--- src/rtl/text_term_writer_if.sv ---
// Byte-stream handshake between a character source (CPU/UART) and the terminal writer.
//   in_data  : character/control byte, source -> writer
//   in_valid : in_data valid, source -> writer
//   in_ready : writer can accept a byte this cycle, writer -> source
interface text_term_writer_if;
  logic [7:0] in_data;
  logic       in_valid;
  logic       in_ready;

  modport master (output in_data, output in_valid, input  in_ready);
  modport slave  (input  in_data, input  in_valid, output in_ready);
endinterface

--- src/rtl/text_term_writer.sv ---
// Character terminal front-end for the 20x15 text display. Takes bytes over a
// valid/ready stream, tracks the cursor, interprets control codes and issues
// single-byte writes to the video RAM write port.
// Optional feature macro: TEXT_TERM_TAB_EN (0x09 advances to the next 4-column stop).
// Ports:
//   clk, rst_n  : clock, asynchronous active-low reset
//   in_if       : byte stream (slave side: in_data, in_valid, in_ready)
//   vidData     : video RAM write data
//   vidAdrs     : video RAM write address, row*COLS + col
//   vidWE       : video RAM write strobe, one cycle per byte
//   cur_col     : cursor column
//   cur_row     : cursor row
//   busy        : multi-cycle clear/tab sequence in progress
module text_term_writer #(
  parameter int unsigned COLS           = 20,
  parameter int unsigned ROWS           = 15,
  parameter logic [7:0]  FILL           = 8'h20,
  parameter bit          CLEAR_ON_RESET = 1'b1
) (
  input  logic                 clk,
  input  logic                 rst_n,
  text_term_writer_if.slave    in_if,
  output logic [7:0]           vidData,
  output logic [8:0]           vidAdrs,
  output logic                 vidWE,
  output logic [4:0]           cur_col,
  output logic [3:0]           cur_row,
  output logic                 busy
);

  localparam int unsigned AW = 9;
  localparam int unsigned CW = 5;
  localparam int unsigned RW = 4;
  localparam int unsigned DW = 8;

  typedef enum logic [1:0] {IDLE, CLEAR_LINE, CLEAR_SCREEN, TAB} state_t;

  localparam state_t RST_STATE = CLEAR_ON_RESET ? CLEAR_SCREEN : IDLE;

  state_t        state_q, state_d;
  logic [CW-1:0] col_q, col_d;
  logic [RW-1:0] row_q, row_d;
  logic [AW-1:0] cnt_q, cnt_d;
  logic [AW-1:0] adrs_q, adrs_d;
  logic [DW-1:0] data_q, data_d;
  logic          we_q, we_d;
  logic          ready_q, ready_d;
  logic          busy_q, busy_d;

  logic          accept;
  logic          last_col;
  logic [RW-1:0] nrow;
  logic [AW-1:0] row_base;
  logic [AW-1:0] nrow_base;
  logic [AW-1:0] cur_adr;

  // Cursor-derived addresses; the next row wraps to 0 since there is no scrolling.
  always_comb begin
    accept    = in_if.in_valid & ready_q;
    last_col  = (col_q == CW'(COLS - 1));
    nrow      = (row_q == RW'(ROWS - 1)) ? '0 : row_q + RW'(1);
    row_base  = AW'(AW'(row_q) * AW'(COLS));
    nrow_base = AW'(AW'(nrow) * AW'(COLS));
    cur_adr   = AW'(row_base + AW'(col_q));
  end

  // Next-state and write-port logic.
  always_comb begin
    state_d = state_q;
    col_d   = col_q;
    row_d   = row_q;
    cnt_d   = cnt_q;
    adrs_d  = adrs_q;
    data_d  = data_q;
    we_d    = 1'b0;

    case (state_q)
      IDLE: begin
        if (accept) begin
          if (in_if.in_data >= 8'h20 && in_if.in_data <= 8'h7E) begin
            we_d   = 1'b1;
            adrs_d = cur_adr;
            data_d = in_if.in_data;
            if (last_col) begin
              col_d   = '0;
              row_d   = nrow;
              cnt_d   = nrow_base;
              state_d = CLEAR_LINE;
            end else begin
              col_d = col_q + CW'(1);
            end
          end else begin
            case (in_if.in_data)
              8'h0A: begin
                col_d   = '0;
                row_d   = nrow;
                cnt_d   = nrow_base;
                state_d = CLEAR_LINE;
              end
              8'h0D: col_d = '0;
              8'h08: begin
                if (col_q != '0) begin
                  col_d  = col_q - CW'(1);
                  we_d   = 1'b1;
                  adrs_d = AW'(cur_adr - AW'(1));
                  data_d = FILL;
                end
              end
              8'h0C: begin
                cnt_d   = '0;
                state_d = CLEAR_SCREEN;
              end
`ifdef TEXT_TERM_TAB_EN
              8'h09: state_d = TAB;
`endif
              default: ;
            endcase
          end
        end
      end

      CLEAR_LINE: begin
        we_d   = 1'b1;
        adrs_d = cnt_q;
        data_d = FILL;
        cnt_d  = cnt_q + AW'(1);
        if (cnt_q == AW'(row_base + AW'(COLS - 1))) state_d = IDLE;
      end

      CLEAR_SCREEN: begin
        we_d   = 1'b1;
        adrs_d = cnt_q;
        data_d = FILL;
        cnt_d  = cnt_q + AW'(1);
        if (cnt_q == AW'(COLS * ROWS - 1)) begin
          state_d = IDLE;
          col_d   = '0;
          row_d   = '0;
        end
      end

      TAB: begin
`ifdef TEXT_TERM_TAB_EN
        // One FILL per cycle; stop once the cursor lands on a multiple of 4.
        we_d   = 1'b1;
        adrs_d = cur_adr;
        data_d = FILL;
        if (last_col) begin
          col_d   = '0;
          row_d   = nrow;
          cnt_d   = nrow_base;
          state_d = CLEAR_LINE;
        end else begin
          col_d = col_q + CW'(1);
          if (col_q[1:0] == 2'b11) state_d = IDLE;
        end
`else
        state_d = IDLE;
`endif
      end

      default: state_d = IDLE;
    endcase

    ready_d = (state_d == IDLE);
    busy_d  = (state_d != IDLE);
  end

  // State and output registers.
  always_ff @(posedge clk or negedge rst_n) begin
    if (!rst_n) begin
      state_q <= RST_STATE;
      col_q   <= '0;
      row_q   <= '0;
      cnt_q   <= '0;
      adrs_q  <= '0;
      data_q  <= FILL;
      we_q    <= 1'b0;
      ready_q <= !CLEAR_ON_RESET;
      busy_q  <= CLEAR_ON_RESET;
    end else begin
      state_q <= state_d;
      col_q   <= col_d;
      row_q   <= row_d;
      cnt_q   <= cnt_d;
      adrs_q  <= adrs_d;
      data_q  <= data_d;
      we_q    <= we_d;
      ready_q <= ready_d;
      busy_q  <= busy_d;
    end
  end

  assign in_if.in_ready = ready_q;
  assign vidData        = data_q;
  assign vidAdrs        = adrs_q;
  assign vidWE          = we_q;
  assign cur_col        = col_q;
  assign cur_row        = row_q;
  assign busy           = busy_q;

endmodule

--- src/flat_wrapper.sv ---
// flat-port wrapper written by rule: the top's interface ports become plain ports
module text_term_writer_flat 
#(
  parameter int unsigned COLS           = 20,
  parameter int unsigned ROWS           = 15,
  parameter logic [7:0]  FILL           = 8'h20,
  parameter bit          CLEAR_ON_RESET = 1'b1
)
  (clk, rst_n, vidData, vidAdrs, vidWE, cur_col, cur_row, busy, in_if_in_data, in_if_in_valid, in_if_in_ready);
  text_term_writer_if in_if_i ();
  input  logic clk;
  input  logic rst_n;
  output logic [7:0] vidData;
  output logic [8:0] vidAdrs;
  output logic vidWE;
  output logic [4:0] cur_col;
  output logic [3:0] cur_row;
  output logic busy;
  input wire logic [$bits(in_if_i.in_data)-1:0] in_if_in_data;
  input wire logic [$bits(in_if_i.in_valid)-1:0] in_if_in_valid;
  output wire logic [$bits(in_if_i.in_ready)-1:0] in_if_in_ready;
  assign in_if_i.in_data = in_if_in_data;
  assign in_if_i.in_valid = in_if_in_valid;
  assign in_if_in_ready = in_if_i.in_ready;
  text_term_writer #(.COLS(COLS), .ROWS(ROWS), .FILL(FILL), .CLEAR_ON_RESET(CLEAR_ON_RESET)) u_core (.clk(clk), .rst_n(rst_n), .in_if(in_if_i), .vidData(vidData), .vidAdrs(vidAdrs), .vidWE(vidWE), .cur_col(cur_col), .cur_row(cur_row), .busy(busy));
endmodule
--- config.mk ---
export PLATFORM = asap7
export DESIGN_NAME = text_term_writer_flat
export DESIGN_NICKNAME = d
export VERILOG_FILES = /design/src/rtl/text_term_writer_if.sv /design/src/rtl/text_term_writer.sv /design/src/flat_wrapper.sv
export SDC_FILE = /design/constraint.sdc
export NUM_CORES = 1
export LEC_CHECK = 0
export BUFFER_PORTS_ARGS = -buffer_cell BUFx2_ASAP7_75t_R
export CAP_MARGIN = 15
export CELL_PAD_IN_SITES_DETAIL_PLACEMENT = 1
export CELL_PAD_IN_SITES_GLOBAL_PLACEMENT = 2
export CORE_ASPECT_RATIO = 1.25
export CORE_MARGIN = 1.5
export CORE_UTILIZATION = 39
export CORNER = BC
export CTS_CLUSTER_DIAMETER = 20
export DETAILED_ROUTE_END_ITERATION = 8
export PLACE_DENSITY_LB_ADDON = 0.08
export RECOVER_POWER = 25
export SLEW_MARGIN = 20
export SYNTH_ARGS = -nofsm -noshare
export SYNTH_HDL_FRONTEND = slang
export SYNTH_SLANG_ARGS = --single-unit
--- constraint.sdc ---
# times in ps, capacitances in fF
create_clock -name clk -period 460 [get_ports clk]
set_input_delay 92 -clock clk [delete_from_list [all_inputs] [get_ports clk]]
set_output_delay 92 -clock clk [all_outputs]
set_load 0.5 [all_outputs]
==> results of run 1 <==
[per-layer routing]
| metal | up-vias | GRT usage | routed length, um |
|---|---|---|---|
| M7 | - | 0 | 0 |
| M6 | 0 | 0 | 0 |
| M5 | 0 | 0.0163 | 33 |
| M4 | 29 | 0.0146 | 45 |
| M3 | 111 | 0.143 | 541 |
| M2 | 1964 | 0.147 | 443 |
| M1 | 1355 | - | - |
[metrics by stage]
stage	area, sq um	utilization	setup WS [ps]	power (W)	hold slack [ps]
after floorplan	48.7	-	125	0.000971	36.9
after global placement	51.8	0.437	133	0.00106	38.2
after detailed placement	51.8	0.437	131	0.00107	38.7
after CTS	52.8	0.445	139	0.00116	38.9
after global routing	52.8	0.445	126	0.00120	39.2
final	52.8	0.445	139	0.00115	38.3
[synthesized netlist by cell type (all sizes together) (9+ instances only)]
library cell and instances:
AND2 20, AND3 20, AND4 9, AO21 26, BUF 28, DFFASRHQN 39
INV 51, NAND2 20, NOR2 11, OA21 16, OA211 10, OAI21 14
OR3 20, XNOR2 16
[registers in the layout, indices dropped and copies added, names as in the netlist]
name	cells
u_core.cnt_q	9
u_core.vidAdrs	9
u_core.vidData	7
u_core.cur_col	5
u_core.cur_row	4
u_core.state_q	2
u_core.busy	1
u_core.in_if.in_ready	1
u_core.vidWE	1
[worst register-to-register path: stages, from the launching register on]
cell and delay [ps]:
DFFASRHQNx1 44, BUFx3 30, XNOR2x2 39, FAx1 43, INVx1 34, OA211x2 32, OR3x1 25, OA211x2 24
OR3x1 24, AOI22x1 12
[power by group through the flow]
stage | combinational, W | sequential (W) | clock, W
2_1_floorplan | 0.000723 | 0.000248 | 0
3_3_place_gp | 0.000770 | 0.000290 | 0
3_5_place_dp | 0.000774 | 0.000292 | 0
4_1_cts | 0.000776 | 0.000288 | 0.0000988
5_1_grt | 0.000810 | 0.000293 | 0.000102
6_report | 0.000768 | 0.000287 | 0.0000969
[final timing paths]
| path | to | slack [ps] | depth (start not counted) |
|---|---|---|---|
| setup / recovery | u_core.vidAdrs[6] | 139 | 9 |
| hold / removal | u_core.vidAdrs[4] | 38 | 1 |
| setup reg to reg | u_core.vidAdrs[6] | 139 | 9 |
| hold reg to reg | u_core.vidAdrs[4] | 38 | 1 |
| max in group asynchronous | u_core.busy | 332 | 1 |
| min in group asynchronous | u_core.vidData[3] | 69 | 1 |
[area by class of cell]
class                   instances  area (sq um)
fillers                       822          65.9
multi-input cells             250          27.3
flip-flops and latches         39          14.8
repair buffers                 41          3.03
well taps                      90          2.62
inverters                      51          2.35
tie cells                      40          1.75
clock buffers                   7         0.919
clock inverters                 1        0.0729
[logic make-up after synthesis]
kind of cell	synth area share
xor+xnor	0.0614
buf+inv	0.104
simple gates	0.231
flops	0.314
fa+ha+maj	0.0143
other cells	0.00186
compound gates	0.274
==> flow_summary.ini, run 1 <==
[run]
maxCapViolCount = 0

[timing]
worst-slew-pin-transition_ps = 151
post-route-period-util = 0.697
finalClockSkew_ps = 2.69
clock.fmax_mhz = 3120
maxSlewViolCount = 0
final.setup.tns_ps = 0
max-slew-margin-rel = 0.529
fin_crit_ps = 321
hold_violations = 0
rsz0062_at_grt = false
setup_viol = 0

[clock_tree]
cts_tree = built
clock_latency_ps = 42
cts-root-buf = BUFx4
cts_setup_buffers = 0
post_cts_resized = 0
cts_sinks = 39
clk_pin_slew_ps = 18
cts_buffers = 5
clock_path_buffers = 2
htree_levels = 2
holdBufCountCts = 0

[yosys]
ys_async_sr_fraction = 1.00
synth_area_leaders = DFFASRHQNx1 (31%), XNOR2x2 (5.5%), INVx1 (4.6%), AND2x2 (3.7%), AND3x1 (3.7%)
ys_seq_area_frac = 0.314
yosys.area.top_type_share = 0.314
synth_seq_cells = 39
syn_area_per_cell_sq_um = 0.127
ys_types = 41
syn_inst = 370
synth_area_leader_cell = DFFASRHQNx1
syn_area_sq_um = 47.1
ys_dominant_reg_cell = DFFASRHQNx1
ys_warn_count = 1

[worst_setup_path]
worstSetupStartpoint = u_core.cur_row[0]
critical_path_buf_inv_count = 2
end_kind = register
criticalPathCategory = reg -> reg
crit_chain = BUFx3 -> XNOR2x2 -> FAx1 -> INVx1 -> OA211x2 -> OR3x1 -> OA211x2 -> OR3x1 -> AOI22x1
slowest_stage = DFFASRHQNx1
cpPeakStageDelay_ps = 44
critPathRequiredTime_ps = 489
r2r-start = u_core.cur_row[0]
critPathArrivalTime_ps = 349
critPathLaunchType = register
worstPathMaxFanout = 20
path_delay_family = compound AO/OA/AOI/OAI gates

[pwr]
intPower_w = 0.000658
p_switching_w = 0.000494
switching_share = 0.429
powerDensity_nw_per_um2 = 21800
leakage_nw = 26.9
power_frac_comb = 0.667
p_clk_frac = 0.084
ir_drop_v = 0.00395
seqPwrFrac = 0.249

[floorplan]
die_area_sq_um = 196
core_area_sq_um = 119
start_util = 0.396
rows = 45
pin_count = 40
fp.dieH_um = 15.3
die_w_um = 12.8

[place]
portBuffers = 38
gp_congestion = 0.521
dp_hpwl_um = 820
dpl.cell_count = 511

[cells_and_area]
mostFrequentLayoutCell = INVx1
antenna_cells = 0
layout_common_cells = INVx1 (49), DFFASRHQNx1 (39), TIEHIx1 (39), BUFx2 (38)
instances_no_fill = 519
drive_gt1_frac = 0.319
syn2layout_area_growth_pct = 12.3
nets = 441

[drt]
dr.pass1.iters = 4
drc = 0
wl_per_cell_um = 2.05
via_count = 3459
avgViaCountPerCell = 6.66
drt_wl_total_mm = 1.06
drt_iter0_drc = 126
antenna_left = 0

[global_route]
grt_first_pass_wirelength_mm = 1.68
gr-usage-all-layers = 0.0667
grt_pass1_vias = 3327
grt.overflow.total = 0
grt_max_degree = 40

[worst_hold_path]
min_from = u_core.vidAdrs[4]
hold_class = reg -> reg

[outcome]
status = finished clean
No activity file was read; power rests on OpenSTA's default activity.
==> inputs of run 2 (changes only) <==
CORE_UTILIZATION = 35   (was 39)
clock period = 280 ps   (was 460 ps; I/O delays follow)
==> run 2 against run 1 <==
Against the previous run:
- sequential power rose by 58%
- setup slack got worse by 130 ps
- hold slack got worse by 1.9 ps
- flip-flop and latch count stayed put
- maximum frequency is 20% higher
- first-iteration DRC count down 26%
- via count up 5.7%
- final cell count grew 4.0%
- combinational power grew 77%
- non-clock buffer count rose by 17
- global-route usage is 0.084 points lower
- count of clock-buffer cells in the layout up 1
- critical path type unchanged
- critical endpoint is now u_core.vidAdrs[7]
- largest cell class unchanged
==> flow_summary.ini, run 2 (synthesis gave the netlist of run 1 again) <==
[timing]
hold_violations = 0
clock.fmax_mhz = 3730
post-route-period-util = 0.957
worst-slew-pin-transition_ps = 134
finalClockSkew_ps = 3.42
maxSlewViolCount = 0
rsz0062_at_grt = false
max-slew-margin-rel = 0.581
setup_viol = 0
fin_crit_ps = 268

[drt]
dr.pass1.iters = 4
antenna_left = 0
avgViaCountPerCell = 6.77
wl_per_cell_um = 2.14
drt_wl_total_mm = 1.16
drc = 0
via_count = 3656
drt_iter0_drc = 93

[worst_setup_path]
rrSetupSlack_ps = 12
worstSetupStartpoint = u_core.cur_row[0]
critPathArrivalTime_ps = 298
critPathCapture = u_core.vidAdrs[7]
r2r-end = u_core.vidAdrs[7]
path_delay_family = simple AND/OR/NAND/NOR gates
slowest_stage = DFFASRHQNx1
cp_num_cells = 9
end_kind = register
critPathLaunchType = register
critical_path_buf_inv_count = 1
r2r_cells = 9
criticalPathCategory = reg -> reg
r2r-start = u_core.cur_row[0]
critPathRequiredTime_ps = 310
cpPeakStageDelay_ps = 47
crit_chain = BUFx6f -> XNOR2x2 -> FAx1 -> NOR2x1 -> AND3x1 -> NAND2x1 -> OR4x1 -> XOR2x2 -> AOI211x1
worstPathMaxFanout = 20

[global_route]
grt_max_degree = 40
grt_first_pass_wirelength_mm = 1.84
grt.overflow.total = 0
grt_pass1_vias = 3468
gr-usage-all-layers = 0.0659

[place]
portBuffers = 38
dp_hpwl_um = 888
dpl.cell_count = 532
gp_congestion = 0.523

[cells_and_area]
layout_common_cells = INVx1 (48), BUFx2 (40), DFFASRHQNx1 (39), TIEHIx1 (39)
register_area_sq_um = 14.8
drive_gt1_frac = 0.348
nets = 458
syn2layout_area_growth_pct = 15.8
mostFrequentLayoutCell = INVx1
instances_no_fill = 540
antenna_cells = 0
fill_cells = 884
multiInputGateArea_sq_um = 27.4

[floorplan]
die_area_sq_um = 213
pin_count = 40
rows = 47
start_util = 0.359
fp.dieH_um = 16.0
die_w_um = 13.4
core_area_sq_um = 131

[pwr]
leakage_nw = 28.4
powerDensity_nw_per_um2 = 36000
ir_drop_v = 0.00729
total_power_w = 0.00196

[clock_tree]
cts_sinks = 39
clk_pin_slew_ps = 19
htree_levels = 2
cts_buffers = 5
clock_path_buffers = 2
clock_latency_ps = 43
cts-root-buf = BUFx4
cts_setup_buffers = 0
cts_tree = built

[worst_hold_path]
hold_class = in -> async

[outcome]
status = finished clean

[run]
maxCapViolCount = 0
-- run 2: cell count changes in the layout (fill, tap and decap cells not counted), sizes merged --
cell	before	now
INV	52	51
BUF	48	66
-- run 2: power by group --
part | internal, W | switching (W)
combinational | 0.000709 | 0.000648
sequential | 0.000343 | 0.000111
clock | 0.0000760 | 0.0000728
total | 0.00113 | 0.000831
-- run 2: metrics by stage --
stage	cell area (sq um)	hold WS, ps	utilization	TNS (ps)	worst slack, ps
2_1_floorplan	49.0	30.2	-	-149	-37.5
3_3_place_gp	53.6	38.2	0.409	0	14.4
3_5_place_dp	53.6	38.3	0.409	0	11.7
4_1_cts	54.5	36.3	0.416	0	8.26
5_1_grt	54.5	34.2	0.416	0	1.34
6_report	54.5	36.5	0.416	0	12.1
-- run 2: how the worst min path moves through the flow --
stage,startpoint,endpoint
after global routing,in_if_in_data[3],u_core.vidData[3]
after detailed placement,u_core.vidAdrs[4],u_core.vidAdrs[4]
after CTS,in_if_in_data[3],u_core.vidData[3]
final,rst_n,u_core.vidData[6]
after floorplan,rst_n,u_core.busy
after global placement,u_core.vidAdrs[4],u_core.vidAdrs[4]
-- run 2: routing by layer --
layer / GRT usage / share of wire / up-vias / wire length (um)
M1: - / - / 1389 / -
M2: 0.151 / 0.41 / 2080 / 471
M3: 0.137 / 0.51 / 155 / 589
M4: 0.0136 / 0.055 / 32 / 64
M5: 0.0168 / 0.028 / 0 / 32
M6: 0 / 0 / 0 / 0
M7: 0 / 0 / - / 0
-- run 2: area by class of cell --
type	instances	area share
inverters	51	0.0434
well taps	94	0.0503
clock buffers	8	0.0163
tie cells	40	0.0321
multi-input cells	250	0.502
repair buffers	58	0.0840
flip-flops and latches	39	0.271
-- run 2: what timing repair did --
action,in CTS,in global routing
hold endpoints to repair,0,0
hold buffers,0,0
endpoints found under the setup margin,0,2
resized for setup,0,1
==> inputs of run 3 (changes only) <==
CORE_UTILIZATION = 30   (was 35)
MAX_ROUTING_LAYER = M5   (was not set)
==> run 3 against run 2 <==
Against the previous run:
- non-clock buffer count did not move
- flip-flop and latch count did not move
- register-to-register slack barely moved
- clock power fell by 13%
- sequential share of layout area barely moved
- largest cell class unchanged
- sequential power barely moved
- highest routed layer unchanged
- clock skew fell by 0.89 ps
==> flow_summary.ini, run 3 (synthesis gave the netlist of run 1 again) <==
[outcome]
status = finished clean

[worst_hold_path]
hold_class = in -> async

[place]
post-place-ws_ps = 10.2
dp_hpwl_um = 932
gp_congestion = 0.567
portBuffers = 38
placed_area_sq_um = 53.8

[timing]
setup_ws_ps = 12.7
rsz0062_at_grt = false
holdWs_ps = 27.2
maxSlewViolCount = 0
finalClockSkew_ps = 2.54
clock.fmax_mhz = 3740
worst-slew-pin-transition_ps = 141
setup_viol = 0
hold_violations = 0
max-slew-margin-rel = 0.559
fin_crit_ps = 267
post-route-period-util = 0.955

[floorplan]
die_w_um = 14.2
core_area_sq_um = 154
start_util = 0.306
die_area_sq_um = 241
pin_count = 40
rows = 51
fp.dieH_um = 17.0

[clock_tree]
htree_levels = 2
cts_tree = built
clk_pin_slew_ps = 19
clock_latency_ps = 43
cts-root-buf = BUFx4
cts_sinks = 39
cts_buffers = 5
clock_path_buffers = 2

[drt]
via_count = 3651
antenna_left = 0
wl_per_cell_um = 2.22
dr.pass1.iters = 2
avgViaCountPerCell = 6.66
drt_wl_total_mm = 1.22
drt_iter0_drc = 99
drc = 0

[global_route]
grt_max_degree = 30
grt_pass1_vias = 3460
grt.overflow.total = 0
grt_first_pass_wirelength_mm = 1.87
gr-usage-all-layers = 0.0803

[worst_setup_path]
cpPeakStageDelay_ps = 47
worstSetupStartpoint = u_core.cur_row[0]
slowest_stage = DFFASRHQNx1
cp_num_cells = 9
path_delay_family = simple AND/OR/NAND/NOR gates
criticalPathCategory = reg -> reg
critical_path_buf_inv_count = 1
r2r-start = u_core.cur_row[0]
crit_chain = BUFx6f -> XNOR2x2 -> FAx1 -> NOR2x1 -> AND3x1 -> NAND2x1 -> OR4x1 -> XOR2x2 -> AOI211x1
critPathLaunchType = register
critPathRequiredTime_ps = 312
critPathArrivalTime_ps = 299
end_kind = register
r2r_cells = 9
worstPathMaxFanout = 20

[cells_and_area]
fill_cells = 946
syn2layout_area_growth_pct = 15.9
nets = 458
antenna_cells = 0
fin_area_sq_um = 54.5
layout_common_cells = INVx1 (48), BUFx2 (39), DFFASRHQNx1 (39), TIEHIx1 (39)
mostFrequentLayoutCell = INVx1
drive_gt1_frac = 0.348

[pwr]
powerDensity_nw_per_um2 = 35600
ir_drop_v = 0.00713
leakage_nw = 28.1

[run]
maxCapViolCount = 0
-- run 3: cell types whose count changed in the layout (fill, tap and decap cells not counted), sizes merged --
cell  before  now
BUF       66   64
INV       51   53
-- run 3: what timing repair did --
| item | CTS | global route |
|---|---|---|
| setup endpoints to repair | 0 | 2 |
| gates resized for setup | 0 | 1 |
| hold buffers | 0 | 0 |
| setup buffers | 0 | 0 |
-- run 3: metal layers --
layer	part of all wire	vias up	wire length (um)	global-route usage
M1	-	1389	-	-
M2	0.43	2095	525	0.146
M3	0.49	136	594	0.126
M4	0.047	31	57	0.0124
M5	0.031	0	38	0.0151
M6	0	0	0	-
M7	0	-	0	-
-- run 3: final cells by class --
class                           count  area (sq um)  area share
Sequential cell                    39          14.8       0.271
Clock buffer                        6         0.583      0.0107
Tie cell                           40          1.75      0.0321
Timing Repair Buffer               58          4.58      0.0839
Inverter                           51          2.36      0.0433
Tap cell                          102          2.97      0.0545
Clock inverter                      2         0.146     0.00267
Multi-Input combinational cell    250          27.4       0.502
-- run 3: worst paths after layout --
| check | endpoint | slack, ps |
|---|---|---|
| min in group clk | u_core.vidData[4] | 34 |
| hold reg to reg | u_core.vidAdrs[4] | 38 |
| setup reg to reg | u_core.vidAdrs[7] | 13 |
| hold / removal | u_core.cnt_q[7] | 27 |
| max in group asynchronous | u_core.cnt_q[0] | 193 |
| setup / recovery | u_core.vidAdrs[7] | 13 |
-- run 3: per-stage QoR --
stage / setup TNS (ps) / power (W) / instances / util
floorplan: -149 / 0.00161 / 408 / -
global placement: 0 / 0.00182 / 540 / 0.350
detailed placement: 0 / 0.00183 / 540 / 0.350
CTS: 0 / 0.00196 / 548 / 0.354
global route: 0 / 0.00203 / 548 / 0.354
finish: 0 / 0.00194 / 548 / 0.354
-- run 3: power breakdown --
group          switching [W]  internal, W  leakage (nW)  total [W]
clock network      0.0000787    0.0000513         0.522   0.000130
registers           0.000109     0.000343          4.43   0.000453
logic               0.000652     0.000707          23.2    0.00136
